--- src/rtl/lsu_pkg.sv ---
// Shared types and lane helpers for the stage-4 load/store unit.
package lsu_pkg;

  localparam int LANE_BYTES = 8;

  typedef enum logic [1:0] {SZ_B = 2'd0, SZ_H = 2'd1, SZ_W = 2'd2, SZ_D = 2'd3} lsu_size_e;
  typedef enum logic [1:0] {IDLE = 2'd0, REQ = 2'd1, RESP = 2'd2} lsu_state_e;

  // Low address bits that must be zero for an access of this size to be aligned.
  function automatic logic [2:0] size_mask(input lsu_size_e size);
    case (size)
      SZ_B:    return 3'b000;
      SZ_H:    return 3'b001;
      SZ_W:    return 3'b011;
      default: return 3'b111;
    endcase
  endfunction

  function automatic logic [LANE_BYTES-1:0] byte_en(input lsu_size_e size, input logic [2:0] off);
    logic [15:0] lanes;
    lanes = ((16'd1 << (4'd1 << size)) - 16'd1) << off;
    return lanes[LANE_BYTES-1:0];
  endfunction

endpackage

--- src/rtl/lsu_lane_align.sv ---
// Load-data extraction: shifts the addressed lanes down, masks to the access size
// and sign- or zero-extends to 64 bits.
module lsu_lane_align import lsu_pkg::*; (
  input  logic [63:0] mem_rdata,
  input  logic [2:0]  off,
  input  lsu_size_e   size,
  input  logic        sign_ext,
  output logic [63:0] load_data
);

  logic [63:0] raw;
  logic        fill;

  always_comb begin
    raw       = mem_rdata >> {off, 3'b000};
    fill      = 1'b0;
    load_data = raw;
    case (size)
      SZ_B: begin
        fill      = sign_ext & raw[7];
        load_data = {{56{fill}}, raw[7:0]};
      end
      SZ_H: begin
        fill      = sign_ext & raw[15];
        load_data = {{48{fill}}, raw[15:0]};
      end
      SZ_W: begin
        fill      = sign_ext & raw[31];
        load_data = {{32{fill}}, raw[31:0]};
      end
      default: load_data = raw;
    endcase
  end

endmodule

--- src/rtl/stage4_load_store_unit.sv ---
// Stage-4 load/store initiator: one access at a time over a req/ack memory bus with byte lanes.
// Optional macro LSU_ALIGN_CHECK_EN: misaligned accesses error out without touching the bus.
module stage4_load_store_unit import lsu_pkg::*; #(
  parameter int TIMEOUT_CYCLES = 16,
  parameter int CNT_W          = 5
) (
  input  logic                  clk,
  input  logic                  reset_n,
  input  logic                  req_valid,
  output logic                  req_ready,
  input  logic                  req_write,
  input  logic [1:0]            req_size,
  input  logic                  req_signed,
  input  logic [63:0]           req_addr,
  input  logic [63:0]           req_wdata,
  output logic                  rsp_valid,
  input  logic                  rsp_ready,
  output logic [63:0]           rsp_rdata,
  output logic                  rsp_error,
  output logic [63:0]           mem_addr,
  output logic [63:0]           mem_wdata,
  output logic [LANE_BYTES-1:0] mem_byte_en,
  output logic                  mem_read,
  output logic                  mem_write,
  input  logic [63:0]           mem_rdata,
  input  logic                  mem_ack
);

  localparam logic [1:0]       ST_IDLE  = IDLE;
  localparam logic [1:0]       ST_REQ   = REQ;
  localparam logic [1:0]       ST_RESP  = RESP;
  localparam logic [CNT_W-1:0] CNT_LAST = CNT_W'(TIMEOUT_CYCLES - 1);

  logic [1:0]            state_q;
  logic [CNT_W-1:0]      cnt_q;
  logic                  wr_q;
  logic                  sign_q;
  lsu_size_e             size_q;
  logic [2:0]            off_q;
  logic [60:0]           dw_q;
  logic [63:0]           wdata_q;
  logic [LANE_BYTES-1:0] be_q;
  logic [63:0]           rdata_q;
  logic                  err_q;

  lsu_size_e   req_sz;
  logic        accept;
  logic        misalign;
  logic [2:0]  req_off;
  logic [63:0] load_data;

  assign req_sz  = lsu_size_e'(req_size);
  assign accept  = req_valid && (state_q == ST_IDLE);
  // Without the check, misaligned addresses are silently aligned down within the dword.
  assign req_off = req_addr[2:0] & ~size_mask(req_sz);
`ifdef LSU_ALIGN_CHECK_EN
  assign misalign = |(req_addr[2:0] & size_mask(req_sz));
`else
  assign misalign = 1'b0;
`endif

  lsu_lane_align u_lane_align (
    .mem_rdata (mem_rdata),
    .off       (off_q),
    .size      (size_q),
    .sign_ext  (sign_q),
    .load_data (load_data)
  );

  always_ff @(posedge clk or negedge reset_n) begin
    if (!reset_n) begin
      state_q <= ST_IDLE;
      cnt_q   <= '0;
      wr_q    <= 1'b0;
      sign_q  <= 1'b0;
      size_q  <= SZ_B;
      off_q   <= '0;
      dw_q    <= '0;
      wdata_q <= '0;
      be_q    <= '0;
      rdata_q <= '0;
      err_q   <= 1'b0;
    end else begin
      case (state_q)
        ST_IDLE: if (accept) begin
          wr_q    <= req_write;
          sign_q  <= req_signed;
          size_q  <= req_sz;
          off_q   <= req_off;
          dw_q    <= req_addr[63:3];
          wdata_q <= req_wdata << {req_off, 3'b000};
          be_q    <= byte_en(req_sz, req_off);
          cnt_q   <= '0;
          rdata_q <= '0;
          err_q   <= misalign;
          state_q <= misalign ? ST_RESP : ST_REQ;
        end
        // ack is checked before the timeout so a last-cycle ack still completes cleanly
        ST_REQ: begin
          if (mem_ack) begin
            rdata_q <= wr_q ? 64'd0 : load_data;
            err_q   <= 1'b0;
            state_q <= ST_RESP;
          end else if (cnt_q == CNT_LAST) begin
            rdata_q <= '0;
            err_q   <= 1'b1;
            state_q <= ST_RESP;
          end else begin
            cnt_q <= cnt_q + CNT_W'(1);
          end
        end
        ST_RESP: if (rsp_ready) state_q <= ST_IDLE;
        default: state_q <= ST_IDLE;
      endcase
    end
  end

  assign req_ready   = (state_q == ST_IDLE);
  assign rsp_valid   = (state_q == ST_RESP);
  assign rsp_rdata   = rdata_q;
  assign rsp_error   = err_q;
  assign mem_addr    = {3'b000, dw_q};
  assign mem_wdata   = wdata_q;
  assign mem_byte_en = be_q;
  assign mem_read    = (state_q == ST_REQ) && !wr_q;
  assign mem_write   = (state_q == ST_REQ) && wr_q;

endmodule

--- config.mk ---
export PLATFORM = asap7
export DESIGN_NAME = stage4_load_store_unit
export DESIGN_NICKNAME = d
export VERILOG_FILES = /design/src/rtl/lsu_pkg.sv /design/src/rtl/lsu_lane_align.sv /design/src/rtl/stage4_load_store_unit.sv
export SDC_FILE = /design/constraint.sdc
export NUM_CORES = 1
export LEC_CHECK = 0
export ABC_AREA = 1
export BUFFER_PORTS_ARGS = -buffer_cell BUFx2_ASAP7_75t_R
export CAP_MARGIN = 20
export CORE_MARGIN = 1.2
export CORE_UTILIZATION = 60
export CORNER = TC
export CTS_CLUSTER_SIZE = 10
export DETAILED_ROUTE_END_ITERATION = 10
export PLACE_DENSITY = 0.88
export REMOVE_ABC_BUFFERS = 1
export SLEW_MARGIN = 20
export SYNTH_ARGS = -nofsm -noshare
export SYNTH_HDL_FRONTEND = slang
export SYNTH_HIERARCHICAL = 1
export SYNTH_MINIMUM_KEEP_SIZE = 0
export SYNTH_SLANG_ARGS = --single-unit
export TNS_END_PERCENT = 100
--- constraint.sdc ---
# times in ps, capacitances in fF
create_clock -name clk -period 740 [get_ports clk]
set_input_delay 37 -clock clk [delete_from_list [all_inputs] [get_ports clk]]
set_output_delay 37 -clock clk [all_outputs]
set_load 5 [all_outputs]
# Word-level counts from Yosys, hierarchy flattened
# Cells that the tools add are included.
# Widths: inputs -> output; s select.
# word_totals
ff_bits	212
latch_bits	0
ram_bits	0
romBits	0
inputBits	201
output_inout_bits	205
elab_cells	67
n_memories	0
# op_classes
add_sub_neg	2
multipliers	0
div	0
order_cmp	0
eq_ne	12
shift	5
n_mux	20
n_bitwise	5
reduce_logical	12
# ops
cell	n
$mux 64	4
$pmux 64 s3	1
$pmux 64 s2	1
$shl 64x6->64	1
$shr 64x6->64	1
$shl 1x4->16 const A	1
$shl 16x3->8	1
$sub 16x1->16 const B	1
$mux 5	3
$pmux 5 s2	1
$pmux 3 s3	1
$mux 2	4
$eq 2x1->1 const B	3
$eq 2x2->1 const B	3
$logic_not 2->1	3
$pmux 2 s3	1
$reduce_and 3->1	2
$add 5x1->5 const B	1
$eq 5x4->1 const B	1
$ne 2x1->1 const B	2
$ne 2x2->1 const B	2
$reduce_and 4->1	1
$shl 1x2->4 const A	1
$and 1x1->1	3
other kinds (9)	13

# Logic depth before layout (Yosys ltp)
# Gate-level depths: netlist of the first run.
# depth
word_depth	6
mapped_depth	14
depth_no_buf	10

# Hierarchy
# The synthesis of the first run kept the hierarchy.
# modules_own_cells
mod	n_inst	cells_each	area_each_um2	seq_area_each_um2
stage4_load_store_unit	1	1279	175.864	80.365
lsu_lane_align	1	450	47.589	0.000

# Worst setup path before layout of the first run
# No wires, ideal clock.
# synth_path
path_kind	flip-flop to flip-flop
startpoint	register off_q[0]
endpoint	register rdata_q[32], in the netlist rsp_rdata[32]
setup_ps	28.3
t_arrival_ps	298.5
required_time_ps	711.7
slack_ps	413.2
path_stages_with_launch	14
path_buffers	4
period_less_slack_ps	326.8
cell_sequence	DFFASRHQNx1 INVx1 BUFx6f BUFx6f NAND2x1 AOI21x1 OAI21x1 AOI21x1 NOR2x1 BUFx6f BUFx12f NAND3x2 INVx1 OAI22x1
# synth_via
elab_chain_cells	6
word_cells_on_any_way	8
classes_between	shift (1); mux (4); bitwise (3)
# synth_rtl
item	line	rtl
start, declared	stage4_load_store_unit.sv:39	logic [2:0] off_q;
start signal, assigned	stage4_load_store_unit.sv:89	off_q <= req_off;
$shr 64x6->64 (*)	lsu_lane_align.sv:15	raw = mem_rdata >> {off, 3'b000};
$and 1x1->1 (on tied branches)	lsu_lane_align.sv:28, lsu_lane_align.sv:20, lsu_lane_align.sv:24	
$pmux 64 s3 (*)	lsu_lane_align.sv:18	case (size)
via load_data[32]	stage4_load_store_unit.sv:50	logic [63:0] load_data;
$mux 64 (*)	stage4_load_store_unit.sv:101	rdata_q <= wr_q ? 64'd0 : load_data;
$mux 64 (*)	stage4_load_store_unit.sv:100	if (mem_ack) begin
$pmux 64 s2 (*)	stage4_load_store_unit.sv:84	case (state_q)
end signal, assigned	stage4_load_store_unit.sv:101	
end, declared	stage4_load_store_unit.sv:43	logic [63:0] rdata_q;
# Mark *: on every way through the listed nets, which the timed path passes. The rest lies on a longest branch.
# A chain may end at the register's enable or synchronous reset.

# Worst setup path in the final report of the first run
# layout_path
startpoint	register off_q[0]
endpoint	register rdata_q[36], in the netlist rsp_rdata[36]
# Same word-level chain as after synthesis.

==> impl_metrics.json, run 1 <==
{
  "die_h_um": 21.70,
  "synth_area_um2": 223.5,
  "synth_top_area_share_pct": 35.97,
  "final.min_clock_period_ps": 612.8,
  "start_util_pct": 61.50,
  "postSynthAreaPerCell_um2": 0.1292,
  "routed_wirelength_um": 7122,
  "avgViaCountPerCell": 7.362,
  "drv_cap": 0,
  "cp_num_buf_inv": 4,
  "synth-seq-cells": 212,
  "synth_warnings": 33,
  "detailed_place_hpwl_um": 4046,
  "critical_path_peak_fanout": 67,
  "yosys.cell_count.top_type": "INVx1_ASAP7_75t_R",
  "min_period_over_period_pct": 82.81,
  "firstDrtPassIters": 5,
  "post_detailed_route_wirelength_per_cell_um": 2.508,
  "num_vias": 20910,
  "arrival_ps": 686,
  "num_antenna_cells": 0,
  "hold_slack_final_ps": 3.204,
  "crit_top_cell": "AOI21x1_ASAP7_75t_R",
  "critical-path-top-delay-family": "buffers and inverters",
  "crit_chain": "INVx3, BUFx3, NAND2x1, AOI21x1, OAI21x1, AOI21x1, NOR2x1, BUFx6f, NAND3x1, INVx1, OAI22x1",
  "finalHoldViolations": 0,
  "pwr_density_mw_per_mm2": 8493,
  "timing.max_slew.rel_slack_pct": 13.41,
  "tritoncts": "done",
  "globalRouteTotalUtil_pct": 16.79,
  "timing.critical_path.to_type": "register",
  "detailedRoute.firstIterationViolations": 461,
  "worstSetupStartpointType": "register",
  "area_growth_syn_to_layout_pct": 32.36,
  "ff_latch_area_um2": 80.37,
  "ys.flop_type": "DFFASRHQNx1_ASAP7_75t_R",
  "report.power.total_mw": 2.512,
  "grt_setup_unrepaired": "no",
  "htree_levels": 1,
  "drt_drc_violations_left": 0,
  "std_cell_rows": 70,
  "io-pin-count": 406,
  "grt-ovfl-total": 0,
  "wl_m3_um": 3600,
  "gp_congestion": 0.5826,
  "fmax_mhz": 1632,
  "path_clk_slew_ps": 17,
  "global_route_wire_length_before_repair_um": 10370,
  "worst-setup-path-type": "reg2reg",
  "tritoncts_sinks": 212,
  "timing.critical_path.required_ps": 814,
  "post_route_cells_drive_above_1_share_pct": 38.48,
  "multiInputGateArea_um2": 115.8,
  "netlist_top_cells_count": "326 x INVx1_ASAP7_75t_R, 212 x DFFASRHQNx1_ASAP7_75t_R, 166 x NAND2x1_ASAP7_75t_R, 156 x OAI21x1_ASAP7_75t_R, 150 x AOI21x1_ASAP7_75t_R",
  "setup_viol_count_final": 0,
  "cts_inserted_buffers": 27,
  "timing.critical_path.slowest_cell_delay_ps": 82,
  "vdd_ir_drop_max_mv": 2.967,
  "outcome": "completed",
  "placement.io_buffers": 402,
  "synth_area_leaders": "DFFASRHQNx1_ASAP7_75t_R 36%, OAI21x1_ASAP7_75t_R 8.1%, AOI21x1_ASAP7_75t_R 7.8%, NAND2x1_ASAP7_75t_R 6.5%, INVx1_ASAP7_75t_R 6.4%",
  "synth_seq_area_share_pct": 35.97,
  "clock_path_buffers": 3,
  "timing.final.max_slew_violations": 0,
  "synthesis.instances": 1729,
  "m4RoutedLength_um": 1126,
  "number_of_global_route_vias_before_repair": 19090,
  "worst_hold_path_type": "in2reg",
  "worst_pin_slew_ps": 277.1,
  "leakage_nw": 212.6,
  "yosys.cell_types.count": 38,
  "final_nets": 2884,
  "grt_start_max_net_pins": 134,
  "layout.filler_cells": 1398,
  "ctsRootBufferMaster": "BUFx4_ASAP7_75t_R",
  "worst_path_max_delay_cell": "BUFx3_ASAP7_75t_R",
  "clkLatencyLatePin_ps": 104,
  "ys_async_sr_fraction_pct": 100.0,
  "die-area_um2": 470.8,
  "coreArea_um2": 363.3,
  "yosysTopAreaCell": "DFFASRHQNx1_ASAP7_75t_R",
  "detail_route.wirelength.m2_um": 1935,
  "floorplan.die.width_um": 21.70,
  "finalClockSkew_ps": 5.989,
  "postRouteAntennaNets": 0
}
[tightest hold or removal path: stages]
cell and delay (ps):
BUFx2_ASAP7_75t_R 15, BUFx2_ASAP7_75t_R 17, BUFx2_ASAP7_75t_R 17, AO21x1_ASAP7_75t_R 20
BUFx2_ASAP7_75t_R 18
[kinds of logic after synthesis]
logic type	after synthesis	share of synthesized area, %
simple gates	469	22.23
compound gates	585	29.52
buf+inv	460	12.17
other cells	2	0.03915
flops	212	35.97
xor+xnor	1	0.07177
[state kept, by name (all words and copies together) (netlist names)]
register and flops:
cnt_q 5, dw_q 61, mem_byte_en 8, mem_wdata 64
off_q 3, rsp_error 1, rsp_rdata 64, sign_q 1
size_q 2, state_q 2, wr_q 1
[path summary, 6_finish.rpt]
kind / start / endpoint / slack [ps] / cells after the start
worst max-delay path: off_q[0]$_DFFE_PN0P_ / rsp_rdata[36]$_DFFE_PN0P_ / 127 / 11
max in group asynchronous: reset_n / rsp_rdata[32]$_DFFE_PN0P_ / 601 / 7
worst min register to register: rsp_rdata[49]$_DFFE_PN0P_ / rsp_rdata[49]$_DFFE_PN0P_ / 56 / 1
min in group asynchronous: reset_n / mem_wdata[35]$_DFFE_PN0P_ / 15 / 6
worst max register to register: off_q[0]$_DFFE_PN0P_ / rsp_rdata[36]$_DFFE_PN0P_ / 127 / 11
worst min-delay path: req_addr[58] / dw_q[55]$_DFFE_PN0P_ / 3 / 5
[what timing repair did]
action,4_1_cts,5_1_grt
hold buffers,390,24
setup buffers,0,0
hold endpoints to repair,271,44
[power by group]
part           internal (mW)  switching (mW)  total, mW
Clock                  0.168           0.131      0.300
Sequential             0.508           0.113      0.621
Combinational          0.613           0.979       1.59
[through the flow]
stage	TNS [ps]	util (%)	cells	setup slack (ps)	area [µm²]
2_1_floorplan	-53942	-	1813	-409.7	220.2
6_report	0	81.40	2840	127.2	295.8
3_3_place_gp	0	70.32	2370	188.1	255.5
5_1_grt	0	81.40	2840	121.0	295.8
3_5_place_dp	0	70.40	2372	180.0	255.8
4_1_cts	0	80.12	2808	169.0	291.1
[layer usage]
metal | vias up | GRT usage, % | share of wire [%]
M1 | 7219 | - | -
M2 | 10900 | 33.99 | 27
M3 | 2342 | 35.44 | 51
M4 | 450 | 6.075 | 16
M5 | 2 | 6.499 | 6.5
M6 | 0 | 0 | 0
M7 | - | 0 | 0
[cells in the final DEF, fill, tap and decap left out, types with 3 or more instances in the layout]
cell type and n:
BUFx2_ASAP7_75t_R 824, INVx1_ASAP7_75t_R 321, DFFASRHQNx1_ASAP7_75t_R 212, TIEHIx1_ASAP7_75t_R 212, NAND2x1_ASAP7_75t_R 166, OAI21x1_ASAP7_75t_R 156
AOI21x1_ASAP7_75t_R 150, NOR2x1_ASAP7_75t_R 141, AO21x1_ASAP7_75t_R 136, OAI22x1_ASAP7_75t_R 64, NAND3x1_ASAP7_75t_R 50, OA21x2_ASAP7_75t_R 44
BUFx8_ASAP7_75t_R 31, AND2x2_ASAP7_75t_R 28, OR2x2_ASAP7_75t_R 21, NAND3x2_ASAP7_75t_R 21, OR3x1_ASAP7_75t_R 17, AND3x1_ASAP7_75t_R 13
AO22x2_ASAP7_75t_R 10, AO32x1_ASAP7_75t_R 10, BUFx3_ASAP7_75t_R 9, BUFx6f_ASAP7_75t_R 8, OA211x2_ASAP7_75t_R 8, NAND2x2_ASAP7_75t_R 6
INVx2_ASAP7_75t_R 5, AO22x1_ASAP7_75t_R 5, INVx3_ASAP7_75t_R 4, BUFx24_ASAP7_75t_R 4, TIELOx1_ASAP7_75t_R 3, BUFx4_ASAP7_75t_R 3
BUFx10_ASAP7_75t_R 3
[final cells by class]
class / count / share of cell area [%]
clock buffers: 45 / 2.263
clock inverters: 1 / 0.02465
inverters: 331 / 4.984
multi-input cells: 1055 / 39.16
flip-flops and latches: 212 / 27.17
well taps: 140 / 1.380
tie cells: 215 / 3.180
repair buffers: 841 / 21.84
Note: power is estimated with default switching activity, not from simulation.
==> inputs of run 2 (changes only) <==
--- a/config.mk
+++ b/config.mk
@@ -5,15 +5,15 @@
 export SDC_FILE = /design/constraint.sdc
 export NUM_CORES = 1
 export LEC_CHECK = 0
-export ABC_AREA = 1
+export ABC_AREA = 0
 export BUFFER_PORTS_ARGS = -buffer_cell BUFx2_ASAP7_75t_R
 export CAP_MARGIN = 20
 export CORE_MARGIN = 1.2
-export CORE_UTILIZATION = 60
+export CORE_UTILIZATION = 54
 export CORNER = TC
 export CTS_CLUSTER_SIZE = 10
 export DETAILED_ROUTE_END_ITERATION = 10
-export PLACE_DENSITY = 0.88
+export PLACE_DENSITY = 0.82
 export REMOVE_ABC_BUFFERS = 1
 export SLEW_MARGIN = 20
 export SYNTH_ARGS = -nofsm -noshare
==> constraint.sdc (replaced) <==
# times in ps, capacitances in fF
create_clock -name clk -period 565 [get_ports clk]
set_input_delay 28.25 -clock clk [delete_from_list [all_inputs] [get_ports clk]]
set_output_delay 28.25 -clock clk [all_outputs]
set_load 5 [all_outputs]
==> run 2 against run 1 <==
Flip-flop and latch count is the same. Clock skew rose by 1.4 ps. Maximum frequency increased by 40%. Die area down 6.4%. Area after synthesis shrank 16%. Total power grew 12%. Worst hold slack worse by 0.30 ps. Sequential power increased by 18%. Largest cell class unchanged. Largest power group unchanged.
==> impl_metrics.json, run 2 <==
{
  "outcome": "completed",
  "m4RoutedLength_um": 1084,
  "yosys.cell_types.count": 39,
  "synth_top_area_share_pct": 43.05,
  "worstSetupStartpointType": "register",
  "post_synth_fa_ha_maj_area_fraction_pct": 0,
  "yosys.cell_count.top_type": "INVx1_ASAP7_75t_R",
  "worst-setup-path-type": "reg2reg",
  "worst_hold_path_type": "in2reg",
  "postRouteAntennaNets": 0,
  "final.min_clock_period_ps": 439.0,
  "timing.critical_path.required_ps": 643,
  "internal-power_mw": 1.553,
  "area_growth_syn_to_layout_pct": 35.05,
  "io-pin-count": 406,
  "gp_congestion": 0.5926,
  "number_of_global_route_vias_before_repair": 16540,
  "grt_start_max_net_pins": 106,
  "setup_viol_count_final": 0,
  "tritoncts_sinks": 212,
  "ys.flop_type": "DFFASRHQNx1_ASAP7_75t_R",
  "ys_async_sr_fraction_pct": 100.0,
  "floorplan.die.width_um": 20.99,
  "synth_comb_area_leader": "compound AO/OA/AOI/OAI gates",
  "arrival_ps": 517,
  "p_clk_share_pct": 13.3,
  "path_clk_slew_ps": 16,
  "global_route_wire_length_before_repair_um": 8899,
  "grt_setup_unrepaired": "no",
  "ctsRootBufferMaster": "BUFx4_ASAP7_75t_R",
  "grt-ovfl-total": 0,
  "pwr_density_mw_per_mm2": 11180,
  "std_cell_rows": 68,
  "placement.io_buffers": 402,
  "leakage_nw": 184.2,
  "start_util_pct": 54.90,
  "worst_pin_slew_ps": 233.8,
  "synthesis.instances": 1389,
  "tritoncts": "done",
  "fmax_mhz": 2278,
  "critical_path_peak_fanout": 51,
  "cts.hold.buffers_added": 323,
  "dp_worst_setup_slack_ps": 131.6,
  "synthXorXnorAreaFrac_pct": 0,
  "firstDrtPassIters": 4,
  "synth_warnings": 33,
  "post_detailed_route_wirelength_per_cell_um": 2.520,
  "avgViaCountPerCell": 7.672,
  "synth-seq-cells": 212,
  "report.power.total_mw": 2.820,
  "p_comb_share_pct": 60.7,
  "postSynthAreaPerCell_um2": 0.1344,
  "num_antenna_cells": 0,
  "synth_area_um2": 186.7,
  "die_h_um": 20.99,
  "clock_path_buffers": 3,
  "netlist_top_cells_count": "232 x INVx1_ASAP7_75t_R, 212 x DFFASRHQNx1_ASAP7_75t_R, 186 x AO21x1_ASAP7_75t_R, 118 x AND2x2_ASAP7_75t_R, 101 x BUFx2_ASAP7_75t_R",
  "min_period_over_period_pct": 77.70,
  "final_nets": 2459,
  "mostFrequentLayoutCell": "BUFx2_ASAP7_75t_R",
  "timing.final.max_slew_violations": 0,
  "globalRouteTotalUtil_pct": 15.75,
  "synth_simple_gate_area_share_pct": 13.60,
  "swShare_pct": 44.93,
  "routed_wirelength_um": 6068,
  "htree_levels": 1,
  "drv_cap": 0,
  "synth_seq_area_share_pct": 43.05,
  "total_switching_power_mw": 1.267,
  "post_route_cells_drive_above_1_share_pct": 45.60,
  "cts_inserted_buffers": 27,
  "p_seq_share_pct": 26.0,
  "top_signal_layer_used": "M6",
  "timing.critical_path.to_type": "register",
  "coreArea_um2": 340.1,
  "detailedRoute.firstIterationViolations": 564,
  "setup_ws_ps": 126.0,
  "yosysTopAreaCell": "DFFASRHQNx1_ASAP7_75t_R",
  "detailed_place_hpwl_um": 3767,
  "clkLatencyLatePin_ps": 102,
  "finish.instance_area_um2": 252.1,
  "synth_area_leaders": "DFFASRHQNx1_ASAP7_75t_R 43%, AO21x1_ASAP7_75t_R 8.7%, AND2x2_ASAP7_75t_R 5.5%, INVx1_ASAP7_75t_R 5.4%, AO32x1_ASAP7_75t_R 5.1%",
  "post_cts.repair.setup_buffers": 0,
  "fraction_of_the_mapped_netlist_area_in_compound_gates_pct": 32.25,
  "wl_m3_um": 2968,
  "detail_route.wirelength.m2_um": 1650,
  "timing.max_slew.rel_slack_pct": 26.92,
  "finalClockSkew_ps": 7.343,
  "num_vias": 18480,
  "vdd_ir_drop_max_mv": 4.342,
  "die-area_um2": 440.7,
  "mostFrequentLayoutCells": "737 x BUFx2_ASAP7_75t_R, 229 x INVx1_ASAP7_75t_R, 212 x DFFASRHQNx1_ASAP7_75t_R, 212 x TIEHIx1_ASAP7_75t_R, 186 x AO21x1_ASAP7_75t_R",
  "finalHoldViolations": 0,
  "drt_drc_violations_left": 0,
  "placedInstanceArea_um2": 221.0
}
==> run 2: changes by cell type in the layout (fill, tap and decap cells not counted), sizes merged, moves of 93 or more <==
cell	delta
OAI21	-136
INV	-94
BUF	-93
NAND2	-129
AOI21	-122
NOR2	-132
==> run 2: area by class of cell <==
cell class	count	area, µm²
repair buffers	752	55.87
tie cells	215	9.404
fillers	1578	87.93
multi-input cells	814	85.60
inverters	236	10.44
well taps	136	3.966
flip-flops and latches	212	80.37
clock inverters	2	0.2187
clock buffers	41	6.269
==> run 2: through the flow <==
step	util (%)	std cells	setup TNS (ps)	hold WS, ps
2_1_floorplan	-	1477	-12111	7.087
3_3_place_gp	65.00	2034	0	43.66
3_5_place_dp	65.00	2034	0	43.69
4_1_cts	73.86	2400	0	0.1396
5_1_grt	74.14	2408	0	0.05010
6_report	74.14	2408	0	2.899
==> run 2: path summary, 6_finish.rpt <==
kind | slack [ps] | to | depth (start not counted) | start
min in group asynchronous | 10 | dw_q[21]$_DFFE_PN0P_ | 6 | reset_n
hold / removal | 3 | rsp_rdata[5]$_DFFE_PN0P_ | 6 | mem_rdata[5]
max in group asynchronous | 426 | mem_wdata[2]$_DFFE_PN0P_ | 8 | reset_n
setup reg to reg | 126 | rsp_rdata[61]$_DFFE_PN0P_ | 9 | off_q[1]$_DFFE_PN0P_
hold reg to reg | 58 | cnt_q[3]$_DFFE_PN0P_ | 1 | cnt_q[3]$_DFFE_PN0P_
setup / recovery | 126 | rsp_rdata[61]$_DFFE_PN0P_ | 9 | off_q[1]$_DFFE_PN0P_
==> run 2: critical path, cell delays in order, from the launching register on <==
cell and delay [ps]:
DFFASRHQNx1_ASAP7_75t_R 61, INVx2_ASAP7_75t_R 14, BUFx3_ASAP7_75t_R 69, AND2x2_ASAP7_75t_R 43, AOI21x1_ASAP7_75t_R 13, NAND3x1_ASAP7_75t_R 31, AND5x2_ASAP7_75t_R 58, OR3x2_ASAP7_75t_R 62
AO21x1_ASAP7_75t_R 30, AO32x1_ASAP7_75t_R 26
==> run 2: power by group through the flow <==
stage	Sequential (mW)	Combinational, mW	Clock, mW
6_report	0.735	1.71	0.374
5_1_grt	0.742	1.77	0.389
4_1_cts	0.730	1.68	0.373
3_5_place_dp	0.739	1.60	0
3_3_place_gp	0.736	1.58	0
2_1_floorplan	0.730	1.21	0
==> run 2: metal layers <==
layer / global-route usage, % / vias up
M7: 0 / -
M6: 0 / 0
M5: 4.946 / 4
M4: 6.193 / 367
M3: 33.06 / 2130
M2: 32.84 / 9584
M1: - / 6390
==> run 2: cells by family (layout without fill, tap and decap cells) <==
group	Yosys count	count (layout)
DFF	212	212
buffers and inverters	361	1031
and+or+nand+nor	281	281
AOI/OAI and AO/OA	533	533
other	2	215
==> inputs of run 3 (changes only) <==
==> constraint.sdc (replaced) <==
# times in ps, capacitances in fF
create_clock -name clk -period 412 [get_ports clk]
set_input_delay 20.6 -clock clk [delete_from_list [all_inputs] [get_ports clk]]
set_output_delay 20.6 -clock clk [all_outputs]
set_load 5 [all_outputs]
==> run 3 against run 2 <==
Critical path type unchanged. Worst hold slack gained 1.6 ps. Maximum frequency increased by 10%. Final area grew 1.9%. Flip-flop and latch count unchanged. Wire length up 2.4%. Largest power group unchanged. Largest cell class unchanged. Utilization up 1.4 points. Clock skew shrank 0.36 ps.
==> impl_metrics.json, run 3 (synthesis results as in run 2) <==
{
  "cp_num_buf_inv": 2,
  "worst_pin_slew_ps": 233.0,
  "vdd_ir_drop_max_mv": 4.901,
  "avgViaCountPerCell": 7.588,
  "placement.io_buffers": 402,
  "report.power.total_mw": 3.894,
  "io-pin-count": 406,
  "crit_top_cell": "OA21x2_ASAP7_75t_R",
  "path_clk_slew_ps": 16,
  "setup_viol_count_final": 0,
  "arrival_ps": 488,
  "number_of_global_route_vias_before_repair": 17190,
  "placedInstanceArea_um2": 221.7,
  "num_antenna_cells": 0,
  "clock_path_buffers": 3,
  "worst-setup-path-type": "reg2reg",
  "post_detailed_route_wirelength_per_cell_um": 2.510,
  "finish.instance_area_um2": 256.9,
  "post_cts.repair.setup_buffers": 0,
  "floorplan.die.width_um": 20.99,
  "critical-path-top-delay-family": "compound AO/OA/AOI/OAI gates",
  "grt-ovfl-total": 0,
  "setup_ws_ps": 13.91,
  "mostFrequentLayoutCell": "BUFx2_ASAP7_75t_R",
  "globalRouteTotalUtil_pct": 16.44,
  "global_route_wire_length_before_repair_um": 9245,
  "timing.final.max_slew_violations": 0,
  "tritoncts": "done",
  "drv_cap": 0,
  "sum_of_negative_setup_slack_ps": 0,
  "die-area_um2": 440.7,
  "post_route_cells_drive_above_1_share_pct": 47.16,
  "timing.critical_path.to_type": "register",
  "timing.critical_path.slowest_cell_delay_ps": 70,
  "crit_chain": "INVx1, BUFx3, OA21x2, OA21x2, NOR3x1, OR3x2, AO21x2, AO32x1",
  "area_growth_syn_to_layout_pct": 37.59,
  "fmax_mhz": 2512,
  "worst_hold_path_type": "in2reg",
  "start_util_pct": 54.90,
  "grt_setup_unrepaired": "no",
  "pwr_density_mw_per_mm2": 15160,
  "detailedRoute.firstIterationViolations": 626,
  "ctsRootBufferMaster": "BUFx4_ASAP7_75t_R",
  "postRouteAntennaNets": 0,
  "gp_congestion": 0.5842,
  "firstDrtPassIters": 6,
  "place_inst": 2040,
  "worst_path_max_delay_cell": "OR3x2_ASAP7_75t_R",
  "coreArea_um2": 340.1,
  "layout.filler_cells": 1486,
  "critical_path_peak_fanout": 31,
  "die_h_um": 20.99,
  "cts_inserted_buffers": 26,
  "final_nets": 2528,
  "number_of_non_filler_instances_in_the_completed_layout": 2475,
  "grt_start_max_net_pins": 80,
  "worstSetupStartpointType": "register",
  "std_cell_rows": 68,
  "timing.critical_path.required_ps": 501,
  "dp_worst_setup_slack_ps": 25.14,
  "routed_wirelength_um": 6213,
  "tritoncts_sinks": 212,
  "num_vias": 18780,
  "htree_levels": 1,
  "clkLatencyLatePin_ps": 100,
  "final.min_clock_period_ps": 398.1,
  "min_period_over_period_pct": 96.62,
  "detailed_place_hpwl_um": 3845,
  "outcome": "completed",
  "mostFrequentLayoutCells": "803 x BUFx2_ASAP7_75t_R, 229 x INVx1_ASAP7_75t_R, 212 x DFFASRHQNx1_ASAP7_75t_R, 212 x TIEHIx1_ASAP7_75t_R, 186 x AO21x1_ASAP7_75t_R",
  "finalClockSkew_ps": 6.982,
  "leakage_nw": 189.4,
  "drt_drc_violations_left": 0,
  "finalHoldViolations": 0,
  "timing.max_slew.rel_slack_pct": 27.20
}
-- run 3: cell types whose count changed in the layout (fill, tap and decap cells not counted), moves of 2 or more --
cell,previous run,this run
BUFx6f_ASAP7_75t_R,3,6
BUFx2_ASAP7_75t_R,737,803
BUFx8_ASAP7_75t_R,31,29
BUFx3_ASAP7_75t_R,16,18
-- run 3: area by class of cell --
type / instances / area, µm² / area share [%]
tie: 215 / 9.404 / 3.661
sequential: 212 / 80.37 / 31.28
inverter: 236 / 10.44 / 4.064
tap: 136 / 3.966 / 1.544
clock buffer: 40 / 6.226 / 2.424
timing repair buffer: 822 / 60.89 / 23.70
multi-input combinational: 814 / 85.60 / 33.32
-- run 3: tightest hold or removal path, cell delays in order --
cell	delay (ps)
BUFx2_ASAP7_75t_R	15
INVx1_ASAP7_75t_R	9
OA21x2_ASAP7_75t_R	23
OAI21x1_ASAP7_75t_R	10
AO21x1_ASAP7_75t_R	19
AO32x1_ASAP7_75t_R	22
-- run 3: metal layers --
| metal | GRT usage (%) | vias to the layer above | routed length, µm |
|---|---|---|---|
| M3 | 35.19 | 2226 | 3080 |
| M5 | 4.817 | 2 | 340 |
| M1 | - | 6526 | - |
| M2 | 33.94 | 9648 | 1636 |
| M4 | 6.273 | 378 | 1151 |
| M7 | 0 | - | 0 |
| M6 | 0 | 0 | 3 |
-- run 3: power breakdown --
group	switching [mW]	internal, mW	leakage [nW]
Sequential	0.0926	0.915	33.9
Clock	0.217	0.284	8.30
Combinational	1.43	0.958	147
Total	1.74	2.16	189
-- run 3: what timing repair did --
item,4_1_cts,5_1_grt
hold buffers,394,1
endpoints found under the setup margin,0,5
endpoints found under the hold margin,264,1
-- run 3: worst paths after layout --
| kind | start | to | slack [ps] | depth (start not counted) |
|---|---|---|---|---|
| setup / recovery | off_q[2]$_DFFE_PN0P_ | rsp_rdata[44]$_DFFE_PN0P_ | 14 | 8 |
| hold / removal | mem_rdata[40] | rsp_rdata[40]$_DFFE_PN0P_ | 4 | 6 |
| setup reg to reg | off_q[2]$_DFFE_PN0P_ | rsp_rdata[44]$_DFFE_PN0P_ | 14 | 8 |
| hold reg to reg | cnt_q[3]$_DFFE_PN0P_ | cnt_q[3]$_DFFE_PN0P_ | 58 | 1 |
| max in group asynchronous | reset_n | mem_wdata[55]$_DFFE_PN0P_ | 312 | 6 |
| min in group asynchronous | reset_n | dw_q[0]$_DFFE_PN0P_ | 15 | 6 |
-- run 3: metrics by stage --
step / hold WS, ps / util [%]
floorplan: -0.5627 / -
global placement: 33.18 / 65.21
detailed placement: 30.95 / 65.21
CTS: 0.8304 / 75.51
global route: 0.5513 / 75.54
finish: 4.473 / 75.54
